$ cat config.mk
export PLATFORM = asap7
export DESIGN_NAME = gpio_pin_debouncer
export DESIGN_NICKNAME = d
export VERILOG_FILES = /design/src/rtl/gpio_pkg.sv /design/src/rtl/gpio_pin_debouncer_debounce_bit.sv /design/src/rtl/gpio_pin_debouncer.sv
export SDC_FILE = /design/constraint.sdc
export NUM_CORES = 1
export LEC_CHECK = 0
export BUFFER_PORTS_ARGS = -buffer_cell BUFx4_ASAP7_75t_R
export CAP_MARGIN = 0
export CORE_ASPECT_RATIO = 0.9
export CORE_UTILIZATION = 55
export CORNER = BC
export DETAILED_ROUTE_END_ITERATION = 10
export PLACE_DENSITY = 0.8
export SLEW_MARGIN = 20
export SYNTH_ARGS = -nofsm -noshare
export SYNTH_HDL_FRONTEND = slang
export SYNTH_HIERARCHICAL = 1
export SYNTH_MINIMUM_KEEP_SIZE = 0
export SYNTH_SLANG_ARGS = --single-unit
$ cat constraint.sdc
# times in ps, capacitances in fF
create_clock -name clk -period 260 [get_ports clk]
set_clock_uncertainty 5 [all_clocks]
set_input_delay 52 -clock clk [delete_from_list [all_inputs] [get_ports clk]]
set_output_delay 52 -clock clk [all_outputs]
set_load 0.5 [all_outputs]
$ cat src/rtl/gpio_pkg.sv
// Shared constants and sizing helper for the GPIO input conditioning path.
// Pure declarations: no logic, no latency, no flow control.
package gpio_pkg;

    localparam int GPIO_WIDTH       = 8;
    localparam int DEFAULT_DEBOUNCE = 4;

    // Counter width able to hold 0..cycles; never narrower than one bit.
    function automatic int cnt_width(input int cycles);
        int w;
        w = $clog2(cycles + 1);
        if (w < 1) begin
            w = 1;
        end
        return w;
    endfunction

endpackage

$ cat src/rtl/gpio_pin_debouncer_debounce_bit.sv
// One pin: 2-flop synchroniser, debounce counter, clean level and sticky edge flags.
// Latency D+2 edges from pin change to pin_clean; no backpressure, sample_en only pauses counting.
module debounce_bit
    import gpio_pkg::*;
#(
    parameter int DEBOUNCE_CYCLES = DEFAULT_DEBOUNCE,
    parameter int CNT_W           = cnt_width(DEFAULT_DEBOUNCE)
) (
    input  logic clk,
    input  logic clr,
    input  logic pin_raw,
    input  logic sample_en,
    input  logic flag_clear,
    output logic pin_clean,
    output logic rise_flag,
    output logic fall_flag
);

    localparam logic [CNT_W-1:0] CNT_LAST = CNT_W'(DEBOUNCE_CYCLES - 1);

    logic             sync1_q, sync1_d;
    logic             sync2_q, sync2_d;
    logic             clean_q, clean_d;
    logic             rise_q, rise_d;
    logic             fall_q, fall_d;
    logic [CNT_W-1:0] cnt_q, cnt_d;

    always_comb begin
        sync1_d = pin_raw;
        sync2_d = sync1_q;
        cnt_d   = cnt_q;
        clean_d = clean_q;
        // Clear first so that a same-edge transition re-sets the flag.
        rise_d  = rise_q & ~flag_clear;
        fall_d  = fall_q & ~flag_clear;

        if (sync2_q == clean_q) begin
            cnt_d = '0;
        end else if (sample_en) begin
            if (cnt_q == CNT_LAST) begin
                cnt_d   = '0;
                clean_d = sync2_q;
                if (sync2_q) begin
                    rise_d = 1'b1;
                end else begin
                    fall_d = 1'b1;
                end
            end else begin
                cnt_d = cnt_q + CNT_W'(1);
            end
        end
    end

    always_ff @(posedge clk or posedge clr) begin
        if (clr) begin
            sync1_q <= 1'b0;
            sync2_q <= 1'b0;
            cnt_q   <= '0;
            clean_q <= 1'b0;
            rise_q  <= 1'b0;
            fall_q  <= 1'b0;
        end else begin
            sync1_q <= sync1_d;
            sync2_q <= sync2_d;
            cnt_q   <= cnt_d;
            clean_q <= clean_d;
            rise_q  <= rise_d;
            fall_q  <= fall_d;
        end
    end

    assign pin_clean = clean_q;
    assign rise_flag = rise_q;
    assign fall_flag = fall_q;

endmodule

$ cat src/rtl/gpio_pin_debouncer.sv
// Per-bit synchronise/debounce of a GPIO port with sticky edge flags and a maskable irq.
// Latency D+2 edges to pin_clean, irq combinational from flags; no backpressure.
module gpio_pin_debouncer
    import gpio_pkg::*;
#(
    parameter int WIDTH           = GPIO_WIDTH,
    parameter int DEBOUNCE_CYCLES = DEFAULT_DEBOUNCE,
    parameter int CNT_W           = 8
) (
    input  logic             clk,
    input  logic             clr,
    input  logic [WIDTH-1:0] pin_raw,
    input  logic             sample_en,
    input  logic [WIDTH-1:0] rise_mask,
    input  logic [WIDTH-1:0] fall_mask,
    input  logic [WIDTH-1:0] flag_clear,
    output logic [WIDTH-1:0] pin_clean,
    output logic [WIDTH-1:0] rise_flag,
    output logic [WIDTH-1:0] fall_flag,
    output logic             irq
);

    for (genvar i = 0; i < WIDTH; i++) begin : g_bit
        debounce_bit #(
            .DEBOUNCE_CYCLES (DEBOUNCE_CYCLES),
            .CNT_W           (CNT_W)
        ) u_bit (
            .clk        (clk),
            .clr        (clr),
            .pin_raw    (pin_raw[i]),
            .sample_en  (sample_en),
            .flag_clear (flag_clear[i]),
            .pin_clean  (pin_clean[i]),
            .rise_flag  (rise_flag[i]),
            .fall_flag  (fall_flag[i])
        );
    end

    assign irq = |((rise_flag & rise_mask) | (fall_flag & fall_mask));

endmodule

$ cat asap7_excerpts/config.mk
# Excerpt of asap7/config.mk
# The design's config.mk overrides what is set with ?=.
export DONT_USE_CELLS          = *x1p*_ASAP7* *xp*_ASAP7*
export DONT_USE_CELLS          += SDF* ICG*
export MIN_ROUTING_LAYER       ?= M2
export MIN_CLK_ROUTING_LAYER   ?= M4
export MAX_ROUTING_LAYER       ?= M7
$ cat asap7_excerpts/tech.lef
# Excerpt of asap7/lef/asap7_tech_1x_201209.lef
LAYER M2
  TYPE ROUTING ;
  DIRECTION HORIZONTAL ;
  WIDTH 0.018 ;
  PITCH 0.045 0.036 ;
END M2
LAYER M3
  TYPE ROUTING ;
  DIRECTION VERTICAL ;
  PITCH 0.036 ;
  WIDTH 0.018 ;
END M3
LAYER M4
  TYPE ROUTING ;
  DIRECTION HORIZONTAL ;
  PITCH 0.048 ;
  WIDTH 0.024 ;
END M4
LAYER M5
  TYPE ROUTING ;
  DIRECTION VERTICAL ;
  PITCH 0.048 ;
  WIDTH 0.024 ;
END M5
LAYER M6
  TYPE ROUTING ;
  DIRECTION HORIZONTAL ;
  PITCH 0.064 ;
  WIDTH 0.032 ;
END M6
LAYER M7
  TYPE ROUTING ;
  DIRECTION VERTICAL ;
  PITCH 0.064 ;
  WIDTH 0.032 ;
  TYPE ROUTING ;
  DIRECTION VERTICAL ;
END M7
# Excerpt of asap7/lef/asap7sc7p5t_28_R_1x_220121a.lef
SITE asap7sc7p5t
  CLASS CORE ;
  SIZE 0.054 BY 0.270 ;
END asap7sc7p5t
$ cat asap7_excerpts/setRC.tcl
# Excerpt of asap7/setRC.tcl
# Resistance in kohm and capacitance in fF, per um of wire. Final timing uses extracted values instead.
set_layer_rc -layer M2 -resistance 4.62311E-02 -capacitance 1.84542E-01
set_layer_rc -layer M3 -resistance 3.63251E-02 -capacitance 1.53955E-01
set_layer_rc -layer M4 -resistance 2.03083E-02 -capacitance 1.89434E-01
set_layer_rc -layer M5 -resistance 1.93005E-02 -capacitance 1.71593E-01
set_layer_rc -layer M6 -resistance 1.18619E-02 -capacitance 1.76146E-01
set_layer_rc -layer M7 -resistance 1.25311E-02 -capacitance 1.47030E-01
set_wire_rc -signal -resistance 3.23151E-02 -capacitance 1.73323E-01
set_wire_rc -clock -resistance 5.13971E-02 -capacitance 1.44549E-01
$ cat asap7_excerpts/cells.lib
/* Excerpt of the cell library that the flow read, with its values unchanged. It holds, for a
   selection of cell families, the type with the most total area after synthesis (run 1). Some cells
   of the worst setup path after synthesis (run 1) are included. Some of that path's arcs have their
   delay table, with only the index points near the path's slews and loads. Where several tables fit
   an arc's edges, the slowest sets its delay; tables that set no delay on this path are left out.
   All files have the units and conditions of the first. Everything else is left out. */
/* asap7/lib/NLDM/asap7sc7p5t_AO_RVT_FF_nldm_211120.lib.gz */
library (asap7sc7p5t_AO_RVT_FF_nldm_211120) {
  delay_model : table_lookup;
  capacitive_load_unit (1,ff);
  leakage_power_unit : "1pW";
  time_unit : "1ps";
  voltage_unit : "1V";
  nom_temperature : 0;
  nom_voltage : 0.77;
  operating_conditions (PVT_0P77V_0C) {
    process : 1;
    temperature : 0;
    voltage : 0.77;
  }
  lu_table_template (delay_template_7x7_x1) {
    variable_1 : input_net_transition;
    variable_2 : total_output_net_capacitance;
  }
  cell (AO22x1_ASAP7_75t_R) {
    area : 0.13122;
    pin (Y) {
      direction : output;
      function : "(A1 * A2) + (B1 * B2)";
      timing () {
        related_pin : "A2";
        timing_sense : positive_unate;
        timing_type : combinational;
        when : "(A1 * !B1 * B2)";
        cell_fall (delay_template_7x7_x1) {
          index_1 ("5, 10");
          index_2 ("0.72, 1.44");
          values ( \
            "17.6512, 19.9979", \
            "18.7725, 21.125" \
          );
        }
      }
    }
    pin (A1) {
      direction : input;
      capacitance : 0.415121;
      rise_capacitance : 0.415121;
      fall_capacitance : 0.414887;
    }
    pin (A2) {
      direction : input;
      capacitance : 0.451093;
      rise_capacitance : 0.445555;
      fall_capacitance : 0.451093;
    }
    pin (B1) {
      direction : input;
      capacitance : 0.439486;
      rise_capacitance : 0.439486;
      fall_capacitance : 0.434294;
    }
    pin (B2) {
      direction : input;
      capacitance : 0.466129;
      rise_capacitance : 0.466129;
      fall_capacitance : 0.465552;
    }
  }
}
/* asap7/lib/NLDM/asap7sc7p5t_OA_RVT_FF_nldm_211120.lib.gz */
library (asap7sc7p5t_OA_RVT_FF_nldm_211120) {
  cell (OAI21x1_ASAP7_75t_R) {
    area : 0.11664;
    leakage_power () {
      value : 91.5746;
    }
    pin (Y) {
      direction : output;
      function : "(!A1 * !A2) + (!B)";
    }
    pin (A1) {
      direction : input;
      capacitance : 1.23921;
      rise_capacitance : 1.23921;
      fall_capacitance : 1.22492;
    }
    pin (A2) {
      direction : input;
      capacitance : 1.07892;
      rise_capacitance : 1.07761;
      fall_capacitance : 1.07892;
    }
    pin (B) {
      direction : input;
      capacitance : 1.37889;
      rise_capacitance : 1.37827;
      fall_capacitance : 1.37889;
    }
  }
}
/* asap7/lib/NLDM/asap7sc7p5t_SIMPLE_RVT_FF_nldm_211120.lib.gz */
library (asap7sc7p5t_SIMPLE_RVT_FF_nldm_250407) {
  lu_table_template (delay_template_7x7) {
    variable_1 : input_net_transition;
    variable_2 : total_output_net_capacitance;
  }
  cell (NAND2x1_ASAP7_75t_R) {
    area : 0.08748;
    cell_leakage_power : 73.0228;
    leakage_power () {
      value : 73.0228;
    }
    pin (Y) {
      direction : output;
      function : "(!A) + (!B)";
    }
    pin (A) {
      direction : input;
      capacitance : 1.07898;
      rise_capacitance : 1.07898;
      fall_capacitance : 1.04531;
    }
    pin (B) {
      direction : input;
      capacitance : 1.08055;
      rise_capacitance : 1.07894;
      fall_capacitance : 1.08055;
    }
  }
  cell (OR4x1_ASAP7_75t_R) {
    area : 0.10206;
    pin (Y) {
      direction : output;
      function : "(A) + (B) + (C) + (D)";
      timing () {
        related_pin : "A";
        timing_sense : positive_unate;
        timing_type : combinational;
        cell_fall (delay_template_7x7) {
          index_1 ("5, 10");
          index_2 ("0.72, 1.44");
          values ( \
            "21.6998, 24.5747", \
            "22.7491, 25.6279" \
          );
        }
      }
      timing () {
        related_pin : "D";
        timing_sense : positive_unate;
        timing_type : combinational;
        cell_fall (delay_template_7x7) {
          index_1 ("5, 10, 20");
          index_2 ("0.72, 1.44, 2.88");
          values ( \
            "25.4774, 28.3551, 33.0621", \
            "26.2724, 29.148, 33.85", \
            "27.7786, 30.6621, 35.3639" \
          );
        }
      }
    }
    pin (A) {
      direction : input;
      capacitance : 0.65693;
      rise_capacitance : 0.65693;
      fall_capacitance : 0.65538;
    }
    pin (B) {
      direction : input;
      capacitance : 0.613645;
      rise_capacitance : 0.602144;
      fall_capacitance : 0.613645;
    }
    pin (C) {
      direction : input;
      capacitance : 0.612334;
      rise_capacitance : 0.599666;
      fall_capacitance : 0.612334;
    }
    pin (D) {
      direction : input;
      capacitance : 0.630443;
      rise_capacitance : 0.61667;
      fall_capacitance : 0.630443;
    }
  }
}
/* asap7/lib/NLDM/asap7sc7p5t_SEQ_RVT_FF_nldm_220123.lib */
library (asap7sc7p5t_SEQ_RVT_FF_nldm_220123) {
  cell (DFFASRHQNx1_ASAP7_75t_R) {
    area : 0.37908;
    leakage_power () {
      value : 190.671;
    }
    pin (QN) {
      direction : output;
      function : "IQN";
    }
    pin (CLK) {
      direction : input;
      capacitance : 0.503152;
      rise_capacitance : 0.503152;
      fall_capacitance : 0.502958;
    }
    pin (D) {
      direction : input;
      capacitance : 0.623429;
      rise_capacitance : 0.623429;
      fall_capacitance : 0.620511;
    }
    pin (RESETN) {
      direction : input;
      capacitance : 0.802909;
      rise_capacitance : 0.802909;
      fall_capacitance : 0.800303;
    }
    pin (SETN) {
      direction : input;
      capacitance : 1.16446;
      rise_capacitance : 1.16211;
      fall_capacitance : 1.16446;
    }
    ff (IQN,IQNN) {
      clear : "!SETN";
      clocked_on : "CLK";
      next_state : "!D";
      preset : "!RESETN";
    }
  }
}
Use of the excerpt's cells after synthesis (run 1):

Cells by type
* DFFASRHQNx1: number 104, area 39.424 µm²
* OAI21x1: number 33, area 3.849 µm²
* NAND2x1: number 37, area 3.237 µm²
* OR4x1: number 17, area 1.735 µm²
* AO22x1: number 7, area 0.919 µm²
* types not in the excerpt (26): number 258, area 24.290 µm²
* total: number 456, area 73.454 µm²

Slew, load and delay along the worst setup path after synthesis (run 1):

Ideal clock, no wire load.

* kind: input to output
* arrival at the input port: 52.0 ps

Arcs
* AO22x1: arc A2->Y, transitions fall->fall, input transition 0.0 ps, load capacitance 0.63 fF, cell delay 16.2 ps, arrival at the output 68.2 ps
* OR4x1: arc D->Y, transitions fall->fall, input transition 7.8 ps, load capacitance 0.66 fF, cell delay 25.7 ps, arrival at the output 93.9 ps
* OR4x1: arc A->Y, transitions fall->fall, input transition 9.6 ps, load capacitance 0.50 fF, cell delay 21.8 ps, arrival at the output 115.7 ps

* data arrival time: 115.7 ps
* required time: 203.0 ps
* slack: 87.3 ps

==> flow_summary.toml, run 1 <==
[global_routing]
grt_max_degree = 21
wire_length_of_the_first_global_routing_pass_mm = 2.05
via_count_of_the_first_global_routing_pass = 4493
groute.usage.overall_pct = 8.66
globalRouteOverflowTotal = 0

[yosys]
synthesis.area_per_instance_um2 = 0.161
synth_compound_area_share_pct = 13.6
synth_simple_gate_area_share_pct = 22.2
postSynthCellCount = 456
syn_area_um2 = 73.5
netlist-cell-type-count = 31
ys.warnings.count = 40
synth_xor_area_share_pct = 5.24
synth_comb_area_leader = "simple AND/OR/NAND/NOR gates"
synth_adder_area_share_pct = 0
ys_seq_area_share_pct = 53.7
synth.ff_latch_count = 104

[placement]
placement_cell_area_um2 = 85.4
dpl_worst_slack_ps = 42.9
place_congestion = 0.576
detailed_placement_hpwl_um = 947
io_buffer_count = 59

[critical_path]
cp.arrival_ps = 199
crit_fanout = 2
worstPathRequired_ps = 203
crit_path_end_kind = "output pin"
setup.worst_path.start_class = "register"
criticalPathCategory = "reg2out"
setup.reg_to_reg.worst_slack_ps = 74

[detailed_routing]
viasPerCell = 6.65
m2_length_um = 445
routed-via-count = 4753
first_iter_violations = 123
totalWireLength_mm = 1.24
detail-route-antenna-nets = 0
drt-pass1-iter-count = 3
routed_wire_length_on_m4_um = 130
m3WireLength_um = 628
wl_per_cell_um = 1.73
route.detailed.drc = 0

[cts]
clkTransAtPathRegs_ps = 22
cts_inserted_buffers = 9
tritoncts = "done"
clock_tree.buffer_depth = 2
clockRootBuffer = "BUFx4"
clk_latency_ps = 50
cts.sinks = 104
cts_max_level = 3

[layout]
multiInputGateArea_um2 = 30.1
design.final.nets = 666
post_route_cells_drive_above_1_share_pct = 26.9
flow.area_growth_from_synthesis_pct = 20.2
sequential_cell_area_um2 = 39.4
number_of_fill_cells_in_the_layout = 685
n_antenna_cell = 0
post_route_cell_area_um2 = 88.3

[die]
die_w_um = 14.2
area_of_the_die_um2 = 184
die_h_um = 13.0
ioPinCount = 60
placement_rows = 40
starting_density_of_the_core_pct = 56.0
core_um2 = 131

[timing]
tightest_slew_ps = 83.0
min_period_ps = 256
grt_setup_unrepaired = "yes"
finalMaxSlewViolations = 0
fin_setup_tns_ps = 0
clock.fmax_ghz = 3.91
finalSetupViolCount = 0
final-hold-violation-count = 0
worst_case_headroom_to_the_max_slew_limit_pct = 74.1
post-route-worst-setup-slack_ps = 4.35
timing.final.crit_share_pct = 98.3

[power]
irDropWorstVdd_uv = 4730
power_per_standard_cell_area_nw_per_um2 = 14700
p_leak_uw = 0.0406

[outcome]
status = "finished, final reports clean"

[hold_path]
min-delay-path-class = "in2reg"

[flow_run]
max-cap-violations = 0
cell usage in the layout (no fill, tap or decap), types with 2 or more instances in the layout:
cell type,instances
AND3x2,8
AND2x2,16
BUFx3,8
AOI21x1,2
INVx4,2
OR3x1,23
XNOR2x2,8
OA21x2,9
AO21x1,7
BUFx4,67
XOR2x2,16
BUFx8,2
AND4x2,7
AND2x4,7
AND4x1,2
AO22x1,7
AND3x1,31
OAI21x1,33
OAI22x1,14
DFFASRHQNx1,104
BUFx2,8
AOI22x1,7
NOR3x1,7
OR4x1,17
INVx1,57
TIEHIx1,104
NAND2x1,37
OR5x1,7
AO32x1,2
INVx2,8
critical path, stage by stage, from the launching register on:
cell	delay (ps)
DFFASRHQNx1	48
INVx2	9
AO22x1	19
OR4x1	30
OR4x1	28
BUFx4f	14
synthesized netlist by cell type, drive strengths merged:
library cell / n / area share, %
TIEHI: 8 / 0.48
OR2: 1 / 0.12
AND3: 39 / 4.8
BUF: 7 / 0.83
AOI21: 2 / 0.32
AND4: 9 / 1.4
NAND2: 37 / 4.4
DFFASRHQN: 104 / 54
AND2: 23 / 3.3
OR4: 18 / 2.5
NOR2: 1 / 0.12
OAI21: 33 / 5.2
AOI22: 7 / 1.4
AND5: 1 / 0.16
AO21: 7 / 0.83
AO22: 7 / 1.3
NOR3: 7 / 1.5
OR3: 23 / 2.7
AO221: 1 / 0.20
INV: 65 / 4.0
OA21: 9 / 1.3
XNOR2: 8 / 1.7
AO32: 2 / 0.32
XOR2: 16 / 3.5
OR5: 7 / 1.1
OAI22: 14 / 2.8
stage by stage:
stage | total power, uW | instances | hold WS (ps) | utilization, %
6_report | 1300 | 715 | 4.22 | 67.3
4_1_cts | 1300 | 710 | 3.02 | 67.0
3_5_place_dp | 977 | 684 | 26.3 | 65.1
3_3_place_gp | 969 | 684 | 26.1 | 65.1
2_1_floorplan | 891 | 552 | 25.8 | -
5_1_grt | 1340 | 715 | 0.493 | 67.3
flip-flops by register name, indices dropped and copies added, names as in the netlist:
| signal | flops |
|---|---|
| g_bit.u_bit/cnt_q | 64 |
| g_bit.u_bit/fall_flag | 8 |
| g_bit.u_bit/pin_clean | 8 |
| g_bit.u_bit/rise_flag | 8 |
| g_bit.u_bit/sync1_q | 8 |
| g_bit.u_bit/sync2_q | 8 |
layer usage:
layer / track usage, % / share of wire, % / vias to the layer above
M1: - / - / 1799
M2: 19.5 / 36 / 2653
M3: 17.7 / 51 / 263
M4: 3.53 / 11 / 38
M5: 1.98 / 2.7 / 0
M6: 0 / 0 / 0
M7: 0 / 0 / -
cell families (layout without fill, tap and decap cells):
family,count (synthesis),in the layout
flip-flops,104,104
AND/OR/NAND/NOR,166,166
other,8,104
XOR/XNOR,24,24
buffers and inverters,72,155
AO/OA/AOI/OAI,82,82
area by class of cell:
cell class	count	share of cell area [%]
Timing Repair Buffer	75	8.29
Tap cell	80	2.64
Tie cell	104	5.15
Clock inverter	4	0.396
Multi-Input combinational cell	272	34.1
Sequential cell	104	44.6
Inverter	65	3.35
Clock buffer	11	1.44
where the power goes:
part	switching, uW	total [uW]	internal [uW]
combinational	201	398	198
sequential	89.6	571	481
clock	199	326	128
worst paths after layout:
| check | start | endpoint | cells after the start |
|---|---|---|---|
| max | g_bit[6].u_bit/rise_flag$_DFF_PP0_ | irq | 5 |
| min in group asynchronous | clr | g_bit[2].u_bit/cnt_q[3]$_DFFE_PP0P_ | 2 |
| max reg2reg | g_bit[1].u_bit/cnt_q[2]$_DFFE_PP0P_ | g_bit[1].u_bit/cnt_q[6]$_DFFE_PP0P_ | 4 |
| max in group asynchronous | clr | g_bit[3].u_bit/rise_flag$_DFF_PP0_ | 2 |
| min | flag_clear[4] | g_bit[4].u_bit/fall_flag$_DFF_PP0_ | 2 |
| min reg2reg | g_bit[4].u_bit/sync1_q$_DFF_PP0_ | g_bit[4].u_bit/sync2_q$_DFF_PP0_ | 1 |
repair_timing:
| action | CTS | global route |
|---|---|---|
| resized for setup | 1 | 1 |
| setup endpoints to repair | 1 | 1 |
| setup buffers | 3 | 5 |
| hold endpoints to repair | 8 | 0 |
| hold buffers | 8 | 0 |
| pin swaps | 0 | 3 |
Note: power is estimated with default switching activity, not from simulation.
==> run 2: changes to the inputs <==
Settings changed: CORE_UTILIZATION 55 to 45, PLACE_DENSITY 0.8 to 0.68, SYNTH_HIERARCHICAL 1 to unset, SYNTH_MINIMUM_KEEP_SIZE 0 to unset.
==> flow_summary.toml, run 2 <==
[cts]
cts_inserted_buffers = 9
cts.sinks = 104
tritoncts = "done"
clockRootBuffer = "BUFx4"
clock_tree.buffer_depth = 2
cts_max_level = 3
clk_latency_ps = 50
clkTransAtPathRegs_ps = 23

[die]
ioPinCount = 60
die_w_um = 15.6
core_um2 = 161
die_h_um = 14.2
area_of_the_die_um2 = 222
placement_rows = 44
starting_density_of_the_core_pct = 46.4

[detailed_routing]
first_iter_violations = 138
drt-pass1-iter-count = 4
viasPerCell = 6.66
route.detailed.drc = 0
detail-route-antenna-nets = 0
routed-via-count = 4737
wl_per_cell_um = 1.71
totalWireLength_mm = 1.22

[timing]
post-route-worst-setup-slack_ps = 8.24
finalSetupViolCount = 0
worst_case_headroom_to_the_max_slew_limit_pct = 76.8
timing.final.crit_share_pct = 96.8
whs_ps = 4.12
min_period_ps = 252
fin_setup_tns_ps = 0
tightest_slew_ps = 74.3
clock.fmax_ghz = 3.97
finalMaxSlewViolations = 0
grt_setup_unrepaired = "no"
final-hold-violation-count = 0

[yosys]
yosys-top-cells-count = "DFFASRHQNx1 (104), INVx1 (44), AND3x1 (37), BUFx2 (34), OAI21x1 (30)"
synth_comb_area_leader = "simple AND/OR/NAND/NOR gates"
netlist-cell-type-count = 30
postSynthCellCount = 464
synth_xor_area_share_pct = 5.36
ys_seq_area_share_pct = 52.7
synth_compound_area_share_pct = 13.2
async_reset_ff_share_pct = 100
syn_area_um2 = 74.8
synth.ff_latch_count = 104
synthesis.area_per_instance_um2 = 0.161
synth_simple_gate_area_share_pct = 22.1
synth_ff_type = "DFFASRHQNx1"
yosysMostFrequentCell = "DFFASRHQNx1"
netlist.area_leader.share_pct = 52.7
synth_top_cell_by_area = "DFFASRHQNx1"
synth_adder_area_share_pct = 0
ys.warnings.count = 1
netlist_top_cells_area = "DFFASRHQNx1 (53%), OAI21x1 (4.7%), AND3x1 (4.3%)"

[power]
p_leak_uw = 0.0416
pwr-share-comb_pct = 30.9
share_clk_of_total_power_pct = 25.9
p_seq_share_pct = 43.1
p_int_uw = 869
switching_share_pct = 36.4
overall_power_after_layout_uw = 1370
irDropWorstVdd_uv = 4560
switching_pwr_uw = 498
power_per_standard_cell_area_nw_per_um2 = 15400

[layout]
number_of_fill_cells_in_the_layout = 827
largest_register_by_flop_count = "g_bit.u_bit.cnt_q"
n_antenna_cell = 0
flow.area_growth_from_synthesis_pct = 18.6
post_route_cells_drive_above_1_share_pct = 28.3
design.final.nets = 653
mostFrequentLayoutCells = "DFFASRHQNx1 (104), TIEHIx1 (104), BUFx4 (67)"
largest_register_ffs = 64

[global_routing]
globalRouteOverflowTotal = 0
grt_max_degree = 34
wire_length_of_the_first_global_routing_pass_mm = 2.01
groute.usage.overall_pct = 6.98
via_count_of_the_first_global_routing_pass = 4304

[critical_path]
setup.worst_path.start_class = "register"
crit_path_end_kind = "output pin"
crit_fanout = 2
criticalPathCategory = "reg2out"
cp.arrival_ps = 195
worstPathRequired_ps = 203

[placement]
detailed_placement_hpwl_um = 903
place_congestion = 0.524
io_buffer_count = 59
dpl_worst_slack_ps = 46.2

[flow_run]
max-cap-violations = 0

[outcome]
status = "finished, final reports clean"

[hold_path]
min-delay-path-class = "in2reg"
==> run 2: logic make-up (layout without fill, tap and decap cells) <==
family / count (synthesis) / count (layout)
AND/OR/NAND/NOR: 170 / 170
XOR/XNOR: 25 / 25
AO/OA/AOI/OAI: 82 / 82
flip-flops: 104 / 104
other: 1 / 104
buffers and inverters: 82 / 138
==> run 2: cell type report <==
cell class / instances / area, um^2 / share of cell area, %
clock buffers: 13 / 1.57 / 1.78
clock inverters: 3 / 0.467 / 0.526
inverters: 45 / 2.06 / 2.32
multi-input cells: 277 / 30.4 / 34.3
flip-flops and latches: 104 / 39.4 / 44.5
well taps: 88 / 2.57 / 2.89
tie cells: 104 / 4.55 / 5.13
repair buffers: 77 / 7.61 / 8.58
==> run 2: worst paths after layout <==
kind	to	cells past startpoint	slack, ps	start
worst max-delay path	irq	5	8	g_bit[2].u_bit.fall_flag$_DFF_PP0_
worst min-delay path	g_bit[6].u_bit.fall_flag$_DFF_PP0_	2	4	flag_clear[6]
worst min register to register	g_bit[3].u_bit.sync2_q$_DFF_PP0_	1	26	g_bit[3].u_bit.sync1_q$_DFF_PP0_
max in group asynchronous	g_bit[4].u_bit.cnt_q[7]$_DFFE_PP0P_	3	173	clr
worst max register to register	g_bit[5].u_bit.cnt_q[7]$_DFFE_PP0P_	4	74	g_bit[5].u_bit.cnt_q[3]$_DFFE_PP0P_
min in group asynchronous	g_bit[6].u_bit.pin_clean$_DFFE_PP0P_	2	13	clr
==> run 2: critical path: stages (launching register included) <==
cell         delay, ps
DFFASRHQNx1         48
INVx2                9
AO22x1              19
OR4x1               25
OR4x1               28
BUFx4f              14
==> run 2: power groups by stage <==
stage                     clock [uW]  combinational (uW)  sequential, uW
after floorplan                    0                 362             584
after global placement             0                 415             602
after detailed placement           0                 419             602
after CTS                        363                 422             589
after global routing             379                 447             595
final                            355                 423             589
==> run 2: repair_timing <==
action	CTS	global route
hold buffers	8	0
setup endpoints to repair	0	1
resized for setup	0	5
endpoints found under the hold margin	8	0
setup buffers	0	6
==> run 2: per-stage QoR <==
step           utilization [%]  cell area (um^2)  cells
6_report                  55.1              88.7    711
5_1_grt                   55.1              88.7    711
4_1_cts                   54.7              88.1    705
3_5_place_dp              53.1              85.5    681
3_3_place_gp              53.1              85.5    681
2_1_floorplan                -              79.3    567
==> run 2: per-layer routing <==
layer / vias to the layer above / routed length (um) / global-route usage (%) / share of wire [%]
M4: 35 / 97 / 2.41 / 8.0
M7: - / 0 / 0 / 0
M5: 0 / 39 / 2.10 / 3.2
M2: 2695 / 504 / 16.7 / 41
M1: 1798 / - / - / -
M6: 0 / 0 / 0 / 0
M3: 209 / 577 / 13.2 / 47
==> run 3: changes to the inputs <==
Settings changed: SKIP_LAST_GASP set to 1, SYNTH_HIERARCHICAL set to 1, SYNTH_MINIMUM_KEEP_SIZE set to 0.
==> flow_summary.toml, run 3 (synthesized netlist as in run 1, its figures left out) <==
[outcome]
status = "finished, final reports clean"

[detailed_routing]
routed-via-count = 4725
route.detailed.drc = 0
drt-pass1-iter-count = 4
m3WireLength_um = 615
routed.top_layer = "M5"
first_iter_violations = 155
m2_length_um = 491
detail-route-antenna-nets = 0
wl_per_cell_um = 1.74
totalWireLength_mm = 1.25
viasPerCell = 6.57
routed_wire_length_on_m4_um = 115

[placement]
io_buffer_count = 59
dpl_worst_slack_ps = 41.2
detailed_placement_hpwl_um = 950
placement_cell_area_um2 = 85.6
place_congestion = 0.559

[die]
die_w_um = 15.5
starting_density_of_the_core_pct = 46.2
core_um2 = 159
ioPinCount = 60
area_of_the_die_um2 = 218
die_h_um = 14.1
placement_rows = 44

[critical_path]
setup.worst_path.start_class = "register"
r2r-start = "g_bit[4].u_bit/cnt_q[2]$_DFFE_PP0P_"
cp.arrival_ps = 199
setup.worst_path.start = "g_bit[6].u_bit/rise_flag$_DFF_PP0_"
criticalPathCategory = "reg2out"
crit_path_end_kind = "output pin"
crit_fanout = 2
worstPathRequired_ps = 203
setup.reg_to_reg.worst_slack_ps = 75

[cts]
clk_latency_ps = 50
cts.sinks = 104
cts_max_level = 3
clkTransAtPathRegs_ps = 22
clock_tree.buffer_depth = 2
clockRootBuffer = "BUFx4"
tritoncts = "done"
cts_inserted_buffers = 9

[timing]
post-route-worst-setup-slack_ps = 4.03
final-hold-violation-count = 0
tightest_slew_ps = 82.9
timing.final.crit_share_pct = 98.5
clock.fmax_ghz = 3.91
worst_case_headroom_to_the_max_slew_limit_pct = 74.1
finalMaxSlewViolations = 0
grt_setup_unrepaired = "yes"
min_period_ps = 256
finalSetupViolCount = 0

[global_routing]
via_count_of_the_first_global_routing_pass = 4453
wire_length_of_the_first_global_routing_pass_mm = 2.06
grt_max_degree = 21
groute.usage.overall_pct = 7.25
globalRouteOverflowTotal = 0

[layout]
largest_register_by_flop_count = "g_bit.u_bit/cnt_q"
design.final.nets = 662
mostFrequentLayoutCells = "DFFASRHQNx1 (104), TIEHIx1 (104), BUFx4 (67)"
post_route_cells_drive_above_1_share_pct = 26.6
n_antenna_cell = 0
post_route_cell_area_um2 = 88.3
largest_register_ffs = 64
flow.area_growth_from_synthesis_pct = 20.3

[power]
overall_power_after_layout_uw = 1310
p_leak_uw = 0.0402
irDropWorstVdd_uv = 4120
power_per_standard_cell_area_nw_per_um2 = 14900

[hold_path]
min-delay-path-class = "in2reg"
worstHoldStart = "flag_clear[6]"

[flow_run]
max-cap-violations = 0
==> run 3: cell count changes in the layout (fill, tap and decap cells not counted), sizes merged, moves of 10 or more <==
cell | before | now
NAND2 | 14 | 37
INV | 47 | 68
OR2 | 18 | 1
AOI21 | 14 | 2
OR4 | 6 | 18
OR5 | 17 | 7
==> run 3: worst max-delay path: stages (launching register included) <==
cell         delay (ps)
DFFASRHQNx1          48
INVx2                 9
AO22x2               19
OR4x1                32
OR4x1                27
BUFx4f               14
==> run 3: cell type report <==
type / instances / area (um^2)
fillers: 837 / 70.8
flip-flops and latches: 104 / 39.4
multi-input cells: 272 / 30.1
repair buffers: 71 / 6.97
tie cells: 104 / 4.55
inverters: 65 / 2.96
well taps: 88 / 2.57
clock buffers: 12 / 1.46
clock inverters: 3 / 0.277
==> run 3: per-stage QoR <==
step / TNS [ps] / util [%] / instances / hold slack (ps)
floorplan: 0 / - / 552 / 25.8
global placement: 0 / 53.8 / 692 / 26.1
detailed placement: 0 / 53.8 / 692 / 26.3
CTS: 0 / 55.5 / 718 / 2.40
global route: -3.34 / 55.5 / 719 / 0.719
finish: 0 / 55.5 / 719 / 4.14
==> run 3: final timing paths <==
kind / to / cells past startpoint
worst max-delay path: irq / 5
worst min-delay path: g_bit[6].u_bit/rise_flag$_DFF_PP0_ / 2
worst max register to register: g_bit[4].u_bit/cnt_q[6]$_DFFE_PP0P_ / 4
worst min register to register: g_bit[0].u_bit/sync2_q$_DFF_PP0_ / 1
max in group asynchronous: g_bit[7].u_bit/cnt_q[4]$_DFFE_PP0P_ / 2
min in group asynchronous: g_bit[2].u_bit/rise_flag$_DFF_PP0_ / 2
==> run 3: report_power, final <==
part	total [uW]	internal [uW]	switching, uW
clock network	345	148	197
logic	397	197	200
registers	570	481	89.0
==> run 3: per-layer routing <==
metal | track usage (%) | vias up
M1 | - | 1791
M2 | 16.4 | 2654
M3 | 14.4 | 246
M4 | 2.89 | 34
M5 | 1.74 | 0
M6 | 0 | 0
M7 | 0 | -
==> run 3: what timing repair did <==
action,in CTS,in global routing
setup buffers,3,1
pin swaps,4,3
resized for setup,2,1
hold endpoints to repair,8,0
endpoints found under the setup margin,1,1
hold buffers,8,0
